## config.mk

```make
export PLATFORM = asap7
export DESIGN_NAME = io_port_bank
export DESIGN_NICKNAME = d
export VERILOG_FILES = /design/src/rtl/io_port_bank.sv
export SDC_FILE = /design/constraint.sdc
export NUM_CORES = 1
export LEC_CHECK = 0
export BUFFER_PORTS_ARGS = -buffer_cell BUFx2_ASAP7_75t_R
export CAP_MARGIN = 20
export CORE_ASPECT_RATIO = 2
export CORE_UTILIZATION = 53
export CORNER = TC
export DETAILED_ROUTE_END_ITERATION = 12
export MAX_ROUTING_LAYER = M5
export PLACE_DENSITY = 0.87
export SYNTH_ARGS = -nofsm -noshare
export SYNTH_HDL_FRONTEND = slang
export SYNTH_SLANG_ARGS = --single-unit
```

## constraint.sdc

```tcl
# times in ps, capacitances in fF
create_clock -name clock -period 290 [get_ports clock]
set_clock_uncertainty 15 [all_clocks]
set_input_delay 72.5 -clock clock [delete_from_list [all_inputs] [get_ports clock]]
set_output_delay 72.5 -clock clock [all_outputs]
set_load 2 [all_outputs]
```

## src/rtl/io_port_bank.sv

```systemverilog
// Multi-channel I/O port bank for the Mini SRC datapath: capture registers with
// valid/ack on the IN side, per-channel FIFOs with valid/ready on the OUT side.
module io_port_bank #(
    parameter int DATA_W    = 32,
    parameter int NUM_IN    = 2,
    parameter int NUM_OUT   = 2,
    parameter int OUT_DEPTH = 4,
    parameter int SEL_W     = 4
) (
    input  logic                      clock,
    input  logic                      clear,
    input  logic [DATA_W-1:0]         bus_in,
    input  logic                      e_OutPort,
    input  logic                      e_InPort,
    input  logic [SEL_W-1:0]          port_sel,
    output logic [DATA_W-1:0]         in_data,
    output logic                      in_valid,
    input  logic [NUM_IN*DATA_W-1:0]  ext_in_data,
    input  logic [NUM_IN-1:0]         ext_in_strobe,
    output logic [NUM_IN-1:0]         ext_in_ack,
    output logic [NUM_OUT*DATA_W-1:0] ext_out_data,
    output logic [NUM_OUT-1:0]        ext_out_valid,
    input  logic [NUM_OUT-1:0]        ext_out_ready
);
    localparam int PTR_W = (OUT_DEPTH > 1) ? $clog2(OUT_DEPTH) : 1;
    localparam int CNT_W = PTR_W + 1;

    logic                     status_sel_s;
    logic                     status_rd_s;
    logic [NUM_IN-1:0]        in_sel_s;
    logic [NUM_IN-1:0]        in_valid_s;
    logic [NUM_IN*DATA_W-1:0] in_masked_s;
    logic [NUM_OUT-1:0]       full_s;
    logic [NUM_OUT-1:0]       ovf_s;
    logic [DATA_W-1:0]        status_s;
    logic [DATA_W-1:0]        in_or_s;

    assign status_sel_s = (port_sel == {SEL_W{1'b1}});
    assign status_rd_s  = e_InPort & status_sel_s;

    generate
        for (genvar i = 0; i < NUM_IN; i++) begin : g_in
            logic [DATA_W-1:0] data_r;
            logic              valid_r;
            logic              ack_r;
            logic              cap_s;
            logic              rd_s;

            // The ack term keeps a slow device from being captured twice.
            assign in_sel_s[i] = (port_sel == SEL_W'(i));
            assign cap_s       = ext_in_strobe[i] & ~valid_r & ~ack_r;
            assign rd_s        = e_InPort & in_sel_s[i];
            assign in_valid_s[i] = valid_r;
            assign ext_in_ack[i] = ack_r;
            assign in_masked_s[i*DATA_W +: DATA_W] = data_r & {DATA_W{in_sel_s[i]}};

            // Capture register, unread flag and one-cycle ack pulse.
            always_ff @(posedge clock or posedge clear) begin
                if (clear) begin
                    data_r  <= {DATA_W{1'b0}};
                    valid_r <= 1'b0;
                    ack_r   <= 1'b0;
                end else begin
                    ack_r <= cap_s;
                    if (cap_s) begin
                        data_r  <= ext_in_data[i*DATA_W +: DATA_W];
                        valid_r <= 1'b1;
                    end else if (rd_s) begin
                        valid_r <= 1'b0;
                    end else begin
                        valid_r <= valid_r;
                    end
                end
            end
        end

        for (genvar j = 0; j < NUM_OUT; j++) begin : g_out
            logic [DATA_W-1:0] mem_r [OUT_DEPTH];
            logic [PTR_W-1:0]  wr_ptr_r;
            logic [PTR_W-1:0]  rd_ptr_r;
            logic [CNT_W-1:0]  count_r;
            logic              ovf_r;
            logic              nonempty_s;
            logic              full_l_s;
            logic              pop_s;
            logic              push_req_s;
            logic              push_s;

            assign nonempty_s = (count_r != {CNT_W{1'b0}});
            assign full_l_s   = (count_r == CNT_W'(OUT_DEPTH));
            assign pop_s      = nonempty_s & ext_out_ready[j];
            assign push_req_s = e_OutPort & (port_sel == SEL_W'(j));
            // A pop in the same cycle frees the slot the push lands in.
            assign push_s     = push_req_s & (~full_l_s | pop_s);

            assign full_s[j]        = full_l_s;
            assign ovf_s[j]         = ovf_r;
            assign ext_out_valid[j] = nonempty_s;
            assign ext_out_data[j*DATA_W +: DATA_W] =
                nonempty_s ? mem_r[rd_ptr_r] : {DATA_W{1'b0}};

            // FIFO storage; contents are never visible while count_r is zero.
            always_ff @(posedge clock) begin
                if (push_s) begin
                    mem_r[wr_ptr_r] <= bus_in;
                end
            end

            // Pointers, occupancy and sticky overflow (a new overflow beats read-to-clear).
            always_ff @(posedge clock or posedge clear) begin
                if (clear) begin
                    wr_ptr_r <= {PTR_W{1'b0}};
                    rd_ptr_r <= {PTR_W{1'b0}};
                    count_r  <= {CNT_W{1'b0}};
                    ovf_r    <= 1'b0;
                end else begin
                    if (push_s) begin
                        wr_ptr_r <= wr_ptr_r + PTR_W'(1);
                    end
                    if (pop_s) begin
                        rd_ptr_r <= rd_ptr_r + PTR_W'(1);
                    end
                    case ({push_s, pop_s})
                        2'b10:   count_r <= count_r + CNT_W'(1);
                        2'b01:   count_r <= count_r - CNT_W'(1);
                        default: count_r <= count_r;
                    endcase
                    ovf_r <= (push_req_s & full_l_s & ~pop_s) | (ovf_r & ~status_rd_s);
                end
            end
        end
    endgenerate

    // OR of the channel words; at most one is unmasked by port_sel.
    always_comb begin
        in_or_s = {DATA_W{1'b0}};
        for (int i = 0; i < NUM_IN; i++) begin
            in_or_s = in_or_s | in_masked_s[i*DATA_W +: DATA_W];
        end
    end

    // Status word: valid bits lowest, then full, then overflow.
    always_comb begin
        status_s = {DATA_W{1'b0}};
        status_s[NUM_IN-1:0]                = in_valid_s;
        status_s[NUM_IN +: NUM_OUT]         = full_s;
        status_s[NUM_IN+NUM_OUT +: NUM_OUT] = ovf_s;
    end

    assign in_data  = status_sel_s ? status_s : in_or_s;
    assign in_valid = |(in_valid_s & in_sel_s);

endmodule
```

==> results of run 1 <==
-- cells in the final DEF (no fill, tap or decap), types with 4 or more instances in the layout --
cell type and n:
OA21x2 163, AO21x2 30, OR2x2 9, AND4x1 6, DFFHQNx1 256, AO21x1 197, NAND2x2 9, INVx1 153
TIEHIx1 84, BUFx3 96, BUFx16f 21, OAI22x1 29, NAND2x1 217, NOR2x2 60, BUFx12f 30, BUFx10 4
BUFx6f 77, NAND3x1 4, AND4x2 7, INVx2 4, NOR2x1 144, AND2x2 33, OR3x1 9, AND3x1 12
OA211x2 128, AO221x1 7, BUFx24 5, BUFx4f 7, INVx3 9, BUFx2 210, DFFASRHQNx1 84, XNOR2x2 5
-- path summary, 6_finish.rpt --
kind,to,from,slack [ps]
max in group asynchronous,g_in[0].data_r[19],clear,161
worst max register to register,g_out[0].mem_r[0][30],g_out[0].count_r[0],-41
worst max-delay path,ext_out_data[6],g_out[0].rd_ptr_r[0],-113
worst min register to register,g_out[1].ovf_r,g_out[1].ovf_r,48
worst min-delay path,g_in[0].data_r[1],ext_in_data[1],6
min in group asynchronous,g_in[1].data_r[27],clear,9
-- cell usage after synthesis, types with 13 or more instances --
library cell  count
AND2x2           35
DFFASRHQNx1      84
BUFx2            95
OA21x2          163
AO21x1          197
BUFx3            22
NAND2x1         226
NOR2x1          204
OAI22x1          29
AND4x1           13
DFFHQNx1        256
AND3x1           13
OA211x2         128
INVx1           159
AO21x2           30
-- cell type report --
type | count | area [um2]
clock inverter | 6 | 0.437
clock buffer | 22 | 6.42
timing repair buffer | 431 | 47.5
multi-input combinational | 1085 | 109
inverter | 160 | 7.14
tap | 216 | 6.30
fill | 1743 | 140
sequential | 340 | 106
tie | 84 | 3.67
-- where the power goes --
part | internal (mW) | leakage [nW] | switching, mW
combinational | 1.95 | 185 | 1.41
sequential | 2.36 | 72.8 | 0.513
clock | 0.480 | 10.5 | 0.469
total | 4.79 | 268 | 2.40
-- stage by stage --
stage | std cells | instance area, um2 | setup TNS [ps]
6_report | 2344 | 287 | -11635
5_1_grt | 2344 | 287 | -13520
3_3_place_gp | 2181 | 256 | -7437
2_1_floorplan | 1802 | 235 | -861
3_5_place_dp | 2181 | 256 | -8178
4_1_cts | 2303 | 274 | -9245
-- sequential cells by signal (all words and copies together) (netlist names) --
signal / flops
g_in.ack_r: 2
g_in.data_r: 64
g_in.valid_r: 2
g_out.count_r: 6
g_out.mem_r: 256
g_out.ovf_r: 2
g_out.rd_ptr_r: 4
g_out.wr_ptr_r: 4
-- what timing repair did --
item / 4_1_cts / 5_1_grt
setup buffers: 25 / 17
hold buffers: 58 / 0
cloned: 11 / 29
setup endpoints to repair: 99 / 294
hold endpoints to repair: 77 / 0
pin swaps: 25 / 30
resized for setup: 132 / 145
-- critical path, cell delays in order (launching register included) --
cell,delay [ps]
DFFASRHQNx1,64
BUFx6f,30
BUFx6f,30
NAND2x1,13
OA211x2,37
OA21x2,25
BUFx2,22
-- per-layer routing --
layer  up-vias  share of wire (%)  global-route usage (%)
M1        6384                  -                       -
M6           0                  0                       -
M2        9411                 29                    23.6
M4         146                 11                    2.66
M3        1384                 56                    28.6
M5           0                3.4                    2.67
M7           -                  0                       -
-- cells by family after synthesis --
family	synth area share [%]
AO/OA/AOI/OAI	25.2
AND/OR/NAND/NOR	20.1
flip-flops	46.4
buffers and inverters	7.80
XOR/XNOR	0.420
other	0.0191
==> summary.txt, run 1 <==
Synth
  • Post-Syn Area: 229 um2
  • Cell variety after synth: 31
  • Area fraction of the dominant cell type after synthesis: 32.6%
  • Ys async rst share: 24.7%
  • Post-Syn Instances: 1,719
  • Register bit count reported by yosys: 340
  • Register area share after synthesis: 46.4%
  • Syn Area/Cell: 0.133 um2
  • Predominant post-synthesis flop cell: DFFHQNx1
  • Synth area leaders: DFFHQNx1 33%, DFFASRHQNx1 14%, NAND2x1 8.6%, NOR2x1 7.8%, AO21x1 7.5%
  • Ys Warns: 1
  • Synth area leader: DFFHQNx1

Die
  • Core area: 427 um2
  • Die span in x: 16.7 um
  • Die Ht: 31.4 um
  • Initial Util: 53.7%
  • Full die area: 525 um2
  • IO Pins: 209
  • Standard-cell rows: 108

Route
  • M3 wire length: 3320 um
  • Total vias in the final route: 17,300
  • Routed M2 length: 1720 um
  • M4 WL: 656 um
  • 1st-pass router iterations: 4
  • DRC: 0
  • ANT nets after route: 0
  • Wire length per cell: 2.52 um
  • Drt first-iter violations: 478
  • Vias per std cell: 7.39
  • WL final: 5900 um

CTS
  • H-tree depth: 1
  • CTS Buffer Depth: 3
  • Clk slew on worst S/H paths: 20 ps
  • Clock root cell: BUFx8
  • Worst skew pair latency: 87 ps
  • CTS Sinks: 340
  • TritonCTS buffer count: 17
  • CTS tree: done

Placement
  • Pre-CTS WS: -39.7 ps
  • Gpl congestion: 0.656
  • Number of port buffers: 208
  • DP Wirelength: 3620 um

Cells and area
  • Layout cell share with drive strength beyond 1: 43.2%
  • Post-layout util: 67.3%
  • Fin nets: 2,227
  • P&R area growth vs syn: 25.3%
  • Ant. Diodes: 0

Min path
  • Hold Path Cell Cnt: 3
  • Hold Crit Class: in -> reg

Status
  • Failing checks: setup timing
  • Run status: complete, but fails checks

Critical path
  • Worst Setup Start Kind: flop
  • CP Data Required Time: 203 ps
  • R2R depth: 8
  • CP Max Fanout: 15
  • Critical path class: reg -> out
  • Element type at the critical path end: output pin
  • WP data arrival: 315 ps

Power
  • Max VDD drop: 10,400 uV
  • Total Power: 7.18 mW
  • Leak Pwr: 268 nW
  • Power Dens Cells: 25,000 mW/mm2

Timing
  • Crit share post-route: 139%
  • # setup viols final: 299
  • WHS: 5.76 ps
  • Final WS setup: -113 ps
  • Tightest Pin Transition: 114 ps
  • RSZ-0062 raised after global routing: yes
  • Hold Fails Final Rpt: 0
  • Final worst path period need: 403 ps
  • Max-slew headroom: 64.3%
  • Max Clk Rate: 2480 MHz
  • Slew Limit Fails: 0

Global route
  • Global-route wire length before repair: 8210 um
  • Overflow after GRT: 0
  • Total global-route track usage: 15.6%
  • Largest net degree at the start of global routing: 66
  • Number of global-route vias before repair: 15,700

Run
  • MaxCap Viol Count: 0
(Power assumes the default switching activity.)
==> inputs of run 2 (changes only) <==
- CORE_UTILIZATION: 53 -> 55
- PLACE_DENSITY: 0.87 -> 0.82
- clock period: 290 -> 520 ps (I/O delays scaled with it)
==> run 2 against run 1 <==
The flow now finishes without violations. Count of clock-buffer cells in the layout is 3 higher. Routed wire length down 23%. First-iteration DRC count down 28%. Critical endpoint is now ext_out_data[46]. Largest power group unchanged.
==> summary.txt, run 2 (synthesis results as in run 1) <==
Global route
  • Number of global-route vias before repair: 14,300 (was 15,700)
  • Global-route wire length before repair: 7140 um (was 8210 um)
  • Largest net degree at the start of global routing: 93 (was 66)
  • Total global-route track usage: 13.9% (was 15.6%)
  • Overflow after GRT: 0 (unchanged)

Die
  • IO Pins: 209 (unchanged)
  • Die Ht: 30.9 um (was 31.4 um)
  • Standard-cell rows: 106 (was 108)
  • Core area: 411 um2 (was 427 um2)
  • Initial Util: 55.8% (was 53.7%)
  • Die span in x: 16.4 um (was 16.7 um)
  • Full die area: 507 um2 (was 525 um2)

Route
  • WL final: 4540 um (was 5900 um)
  • 1st-pass router iterations: 4 (unchanged)
  • Wire length per cell: 2.11 um (was 2.52 um)
  • Drt first-iter violations: 343 (was 478)
  • Total vias in the final route: 15,100 (was 17,300)
  • ANT nets after route: 0 (unchanged)
  • Vias per std cell: 7.03 (was 7.39)
  • DRC: 0 (unchanged)

Placement
  • Gpl congestion: 0.639 (was 0.656)
  • DP Wirelength: 3170 um (was 3620 um)
  • Number of port buffers: 208 (unchanged)
  • Pre-CTS WS: 44.4 ps (was -39.7 ps)

Timing
  • Max-slew headroom: 34.1% (was 64.3%)
  • Slew Limit Fails: 0 (unchanged)
  • Tightest Pin Transition: 211 ps (was 114 ps)
  • Final WS setup: 7.97 ps (was -113 ps)
  • RSZ-0062 raised after global routing: no (was yes)
  • Crit share post-route: 98.5%
  • # setup viols final: 0 (was 299)
  • Max Clk Rate: 1950 MHz
  • Final worst path period need: 512 ps
  • Hold Fails Final Rpt: 0 (unchanged)
  • Setup TNS: 0 ps (was -11,635 ps)

Power
  • Sw frac: 33.2% (was 33.4%)
  • Total Power: 3.66 mW (was 7.18 mW)
  • Leak Pwr: 201 nW (was 268 nW)
  • Combinational share of power: 43.4% (was 46.8%)
  • Cell internal pwr: 2.45 mW (was 4.79 mW)
  • Sw Pwr: 1.22 mW (was 2.40 mW)
  • Seq pwr share: 43.1% (was 39.9%)
  • Power Dens Cells: 14,400 mW/mm2 (was 25,000 mW/mm2)
  • Max VDD drop: 5390 uV (was 10,400 uV)
  • Clock power share: 13.5% (was 13.2%)

Critical path
  • Critical path class: reg -> out (unchanged)
  • CP Max Fanout: 92 (was 15)
  • Slowest cell delay on critical path: 67 ps (was 64 ps)
  • CP Data Required Time: 375 ps (was 203 ps)
  • WP data arrival: 367 ps (was 315 ps)
  • RR Startpoint: g_out[0].count_r[1] (was g_out[0].count_r[0])
  • Slowest-stage cell, CP: DFFASRHQNx1 (unchanged)
  • Worst Setup Start Kind: flop (unchanged)
  • R2R depth: 4 (was 8)
  • Critical Path, Cell by Cell: BUFx6f -> NAND2x1 -> OA211x2 -> OA21x2 -> BUFx2 (was BUFx6f -> BUFx6f -> NAND2x1 -> OA211x2 -> OA21x2 -> BUFx2)
  • Element type at the critical path end: output pin (unchanged)
  • Crit. Startpoint: g_out[1].rd_ptr_r[0] (was g_out[0].rd_ptr_r[0])

CTS
  • H-tree depth: 1 (unchanged)
  • CTS Buffer Depth: 3 (unchanged)
  • Clk slew on worst S/H paths: 20 ps (about the same)
  • TritonCTS buffer count: 17 (unchanged)
  • CTS Sinks: 340 (unchanged)
  • Clock root cell: BUFx8 (unchanged)
  • Worst skew pair latency: 86 ps (was 87 ps)
  • CTS tree: done (unchanged)
  • Cts hold-fix bufs: 0 (was 58)

Status
  • Run status: finished, final reports clean (was complete, but fails checks)

Cells and area
  • Fin nets: 2,040 (was 2,227)
  • Largest registers: g_out.mem_r: 256 flops, g_in.data_r: 64 flops, g_out.count_r: 6 flops (unchanged)
  • P&R area growth vs syn: 10.7% (was 25.3%)
  • Ant. Diodes: 0 (unchanged)
  • Max reg flops: 256 (unchanged)
  • Fillers: 2,129 (was 1,743)
  • Most common library cell in the layout ignoring fill and taps: DFFHQNx1 (unchanged)
  • Biggest register: g_out.mem_r (unchanged)
  • Storage element area: 106 um2 (unchanged)
  • Most frequent cells in the layout: 256 x DFFHQNx1, 226 x NAND2x1, 211 x BUFx2, 204 x NOR2x1, 197 x AO21x1 (was 256 x DFFHQNx1, 217 x NAND2x1, 210 x BUFx2, 197 x AO21x1, 163 x OA21x2)
  • Layout cell share with drive strength beyond 1: 33.5% (was 43.2%)
  • Multi-input logic area: 105 um2 (was 109 um2)

Min path
  • Hold Crit Class: reg -> reg (was in -> reg)
  • Hold_sp: g_out[1].ovf_r (was ext_in_data[1])
  • Hold Path Cell Cnt: 1 (was 3)

Run
  • MaxCap Viol Count: 0 (unchanged)
[run 2: cell types whose count changed in the layout (fill, tap and decap cells not counted), moves of 5 or more]
cell and delta:
BUFx3 -75, BUFx6f -62, NOR2x1 +60, NOR2x2 -60, BUFx12f -30, NAND2x1 +9, NAND2x2 -9, AND4x1 +7
AND4x2 -7, BUFx16f -7, BUFx4f -6, INVx3 -6, BUFx24 -5
[run 2: critical path: cells and delay by family (launching register included)]
kind,cells,cell delay (ps)
DFF,1,67
and+or+nand+nor,1,41
AOI/OAI and AO/OA,2,56
buffers and inverters,2,65
[run 2: path summary, 6_finish.rpt]
check	end	slack, ps
max	ext_out_data[46]	8
min	g_out[1].ovf_r	47
max in group asynchronous	g_in[0].data_r[9]	310
min in group asynchronous	g_out[1].ovf_r	73
max reg2reg	g_out[0].mem_r[3][19]	155
min reg2reg	g_out[1].ovf_r	47
[run 2: final cells by class]
class	count	share of cell area [%]
Sequential cell	340	41.9
Multi-Input combinational cell	1085	41.4
Timing Repair Buffer	244	7.56
Inverter	160	2.79
Tap cell	212	2.44
Clock buffer	25	2.37
Tie cell	84	1.45
Clock inverter	3	0.0919
[run 2: what timing repair did]
action / 4_1_cts / 5_1_grt
setup endpoints to repair: 19 / 32
setup buffers: 0 / 0
gates cloned: 0 / 0
gates resized for setup: 1 / 2
[run 2: power groups by stage]
stage / Combinational (mW) / Clock (mW) / Sequential, mW
final: 1.59 / 0.494 / 1.58
after global routing: 1.67 / 0.517 / 1.60
after CTS: 1.60 / 0.499 / 1.58
after detailed placement: 1.60 / 0 / 1.60
after global placement: 1.58 / 0 / 1.60
after floorplan: 1.34 / 0 / 1.56
[run 2: routing by layer]
| layer | part of all wire [%] | vias to the layer above | wire length [um] | track usage (%) |
|---|---|---|---|---|
| M1 | - | 6010 | - | - |
| M2 | 35 | 8290 | 1590 | 22.8 |
| M3 | 53 | 744 | 2400 | 23.7 |
| M4 | 9.5 | 99 | 431 | 2.80 |
| M5 | 2.5 | 0 | 114 | 2.17 |
| M6 | 0 | 0 | 0 | - |
| M7 | 0 | - | 0 | - |
[run 2: per-stage QoR]
step	util [%]	hold slack, ps	area (um2)	cells
global route	61.8	45.7	254	2153
CTS	61.7	46.7	254	2153
finish	61.8	47.1	254	2153
global placement	60.2	49.1	247	2125
detailed placement	60.2	46.6	247	2125
floorplan	-	42.6	233	1802
==> inputs of run 3 (changes only) <==
--- a/config.mk
+++ b/config.mk
@@ -7,5 +7,4 @@
 export LEC_CHECK = 0
 export BUFFER_PORTS_ARGS = -buffer_cell BUFx2_ASAP7_75t_R
-export CAP_MARGIN = 20
 export CORE_ASPECT_RATIO = 2
 export CORE_UTILIZATION = 55
--- a/constraint.sdc
+++ b/constraint.sdc
@@ -4,3 +4,3 @@
 set_input_delay 130 -clock clock [delete_from_list [all_inputs] [get_ports clock]]
 set_output_delay 130 -clock clock [all_outputs]
-set_load 2 [all_outputs]
+set_load 0.5 [all_outputs]
==> run 3 against run 2 <==
Non-clock buffer count decreased by 6. Design area is essentially flat. Utilization hardly changed. Worst hold slack improved by 0.83 ps. Critical path depth is the same. Final cell count decreased by 0.23%. Setup slack better by 0.59 ps. First-iteration DRC count is 18% lower. Maximum frequency up 0.12%. Power is 2.3% lower. Combinational power decreased by 5%.
==> summary.txt, run 3 (synthesis results as in run 1) <==
Timing
  • Slew Limit Fails: 0 (unchanged)
  • Max-slew headroom: 39.8% (was 34.1%)
  • # setup viols final: 0 (unchanged)
  • Final worst path period need: 511 ps (was 512 ps)
  • Crit share post-route: 98.4% (was 98.5%)
  • RSZ-0062 raised after global routing: no (unchanged)
  • Max Clk Rate: 1960 MHz (was 1950 MHz)
  • Tightest Pin Transition: 193 ps (was 211 ps)
  • Setup TNS: 0 ps (unchanged)
  • Hold Fails Final Rpt: 0 (unchanged)

Global route
  • Largest net degree at the start of global routing: 93 (unchanged)
  • Global Route M4 Usage: 2.83% (was 2.80%)
  • Number of global-route vias before repair: 14,300 (about the same)
  • Global-route wire length before repair: 7140 um (unchanged)
  • M3 GRT Util: 23.4% (was 23.7%)
  • Overflow after GRT: 0 (unchanged)
  • Total global-route track usage: 13.9% (about the same)
  • GRT Max-Usage Layer: M3 (unchanged)
  • M2 usage: 23.1% (was 22.8%)

Route
  • M4 WL: 429 um (was 431 um)
  • 1st-pass router iterations: 4 (unchanged)
  • WL final: 4520 um (was 4540 um)
  • ANT nets after route: 0 (unchanged)
  • Routed M2 length: 1590 um (about the same)
  • Vias per std cell: 7.03 (about the same)
  • Total vias in the final route: 15,100 (about the same)
  • DRC: 0 (unchanged)
  • M3 wire length: 2390 um (was 2400 um)
  • Wire length per cell: 2.11 um (about the same)
  • Drt first-iter violations: 280 (was 343)

CTS
  • CTS Sinks: 340 (unchanged)
  • Clock root cell: BUFx8 (unchanged)
  • H-tree depth: 1 (unchanged)
  • TritonCTS buffer count: 17 (unchanged)
  • Postcts setup bufs: 0 (unchanged)
  • CTS tree: done (unchanged)
  • Clk slew on worst S/H paths: 22 ps (was 20 ps)
  • Worst skew pair latency: 87 ps (was 86 ps)
  • CTS Buffer Depth: 3 (unchanged)

Critical path
  • Element type at the critical path end: output pin (unchanged)
  • Worst Setup Start Kind: flop (unchanged)
  • Critical Path, Cell by Cell: BUFx4 -> NAND2x1 -> OA211x2 -> OA21x2 -> BUFx2 (was BUFx6f -> NAND2x1 -> OA211x2 -> OA21x2 -> BUFx2)
  • Critical path class: reg -> out (unchanged)
  • Critical path buffer and inverter count: 2 (unchanged)
  • WP data arrival: 366 ps (was 367 ps)
  • Slowest cell delay on critical path: 80 ps (was 67 ps)
  • CP Max Fanout: 52 (was 92)
  • Slowest-stage cell, CP: DFFASRHQNx1 (unchanged)
  • CP top delay family: buffers and inverters (was flip-flops)
  • CP Data Required Time: 375 ps (about the same)

Placement
  • Post-DP Area: 247 um2 (about the same)
  • Number of port buffers: 208 (unchanged)
  • DP Wirelength: 3130 um (was 3170 um)
  • Gpl congestion: 0.642 (was 0.639)

Die
  • Die Ht: 30.9 um (unchanged)
  • Core area: 411 um2 (unchanged)
  • Initial Util: 55.8% (unchanged)
  • Die span in x: 16.4 um (unchanged)
  • Standard-cell rows: 106 (unchanged)
  • Full die area: 507 um2 (unchanged)
  • IO Pins: 209 (unchanged)

Run
  • MaxCap Viol Count: 0 (unchanged)

Min path
  • Hold Crit Class: in -> reg (was reg -> reg)

Cells and area
  • Biggest register: g_out.mem_r (unchanged)
  • Most frequent cells in the layout: 256 x DFFHQNx1, 226 x NAND2x1, 211 x BUFx2, 204 x NOR2x1, 197 x AO21x1 (unchanged)
  • Layout cell share with drive strength beyond 1: 33.3% (was 33.5%)
  • Most common library cell in the layout ignoring fill and taps: DFFHQNx1 (unchanged)
  • Max reg flops: 256 (unchanged)
  • Final Instance Area: 254 um2 (about the same)
  • Fin nets: 2,034 (was 2,040)
  • Ant. Diodes: 0 (unchanged)
  • P&R area growth vs syn: 10.7% (about the same)
  • Largest registers: g_out.mem_r: 256 flops, g_in.data_r: 64 flops, g_out.count_r: 6 flops (unchanged)

Power
  • Leak Pwr: 200 nW (was 201 nW)
  • Max VDD drop: 5470 uV (was 5390 uV)
  • Power Dens Cells: 14,100 mW/mm2 (was 14,400 mW/mm2)

Status
  • Run status: finished, final reports clean (unchanged)
[run 3: cell count changes in the layout (fill, tap and decap cells not counted), sizes merged]
cell / before / now
CKINVDC: 0 / 2
INV: 163 / 164
BUF: 269 / 261
[run 3: layout make-up]
cell class | instances | area, um2
fill | 2131 | 157
sequential | 340 | 106
multi-input combinational | 1085 | 105
timing repair buffer | 238 | 18.6
inverter | 160 | 7.07
tap | 212 | 6.18
clock buffer | 23 | 5.73
tie | 84 | 3.67
clock inverter | 6 | 1.01
[run 3: report_power, final]
| part | internal [mW] | switching [mW] |
|---|---|---|
| logic | 0.884 | 0.621 |
| registers | 1.31 | 0.263 |
| clock network | 0.236 | 0.263 |
| total | 2.43 | 1.15 |
[run 3: stage by stage]
step | power [mW] | instances | hold WS [ps] | utilization, % | worst slack [ps]
floorplan | 2.83 | 1802 | 42.6 | - | 80.6
global placement | 3.09 | 2119 | 49.0 | 60.1 | 49.5
detailed placement | 3.11 | 2119 | 48.0 | 60.1 | 45.0
CTS | 3.59 | 2148 | 47.1 | 61.7 | 4.57
global route | 3.70 | 2148 | 44.1 | 61.7 | 5.57
finish | 3.58 | 2148 | 47.9 | 61.7 | 8.56
[run 3: final timing paths]
kind,startpoint,end,slack [ps],depth (start not counted)
worst max-delay path,g_out[0].rd_ptr_r[0],ext_out_data[11],9,5
min in group asynchronous,clear,g_in[0].valid_r,68,2
worst min register to register,g_out[0].ovf_r,g_out[0].ovf_r,50,1
worst max register to register,g_out[0].count_r[1],g_out[0].mem_r[3][24],150,4
worst min-delay path,ext_in_data[61],g_in[1].data_r[29],48,2
max in group asynchronous,clear,g_in[1].data_r[12],308,3
[run 3: worst register-to-register path, stage delays in order (launching register included)]
cell and delay [ps]:
DFFASRHQNx1 92, AND4x1 36, OR4x2 78, INVx3 77
AO21x2 56
[run 3: what timing repair did]
item	in CTS	in global routing
hold endpoints to repair	0	0
resized for setup	1	3
setup endpoints to repair	2	33
hold buffers	0	0
[run 3: per-layer routing]
layer	vias up	share of wire, %
M7	-	0
M6	0	0
M5	0	2.5
M4	76	9.5
M3	744	53
M2	8280	35
M1	5999	-
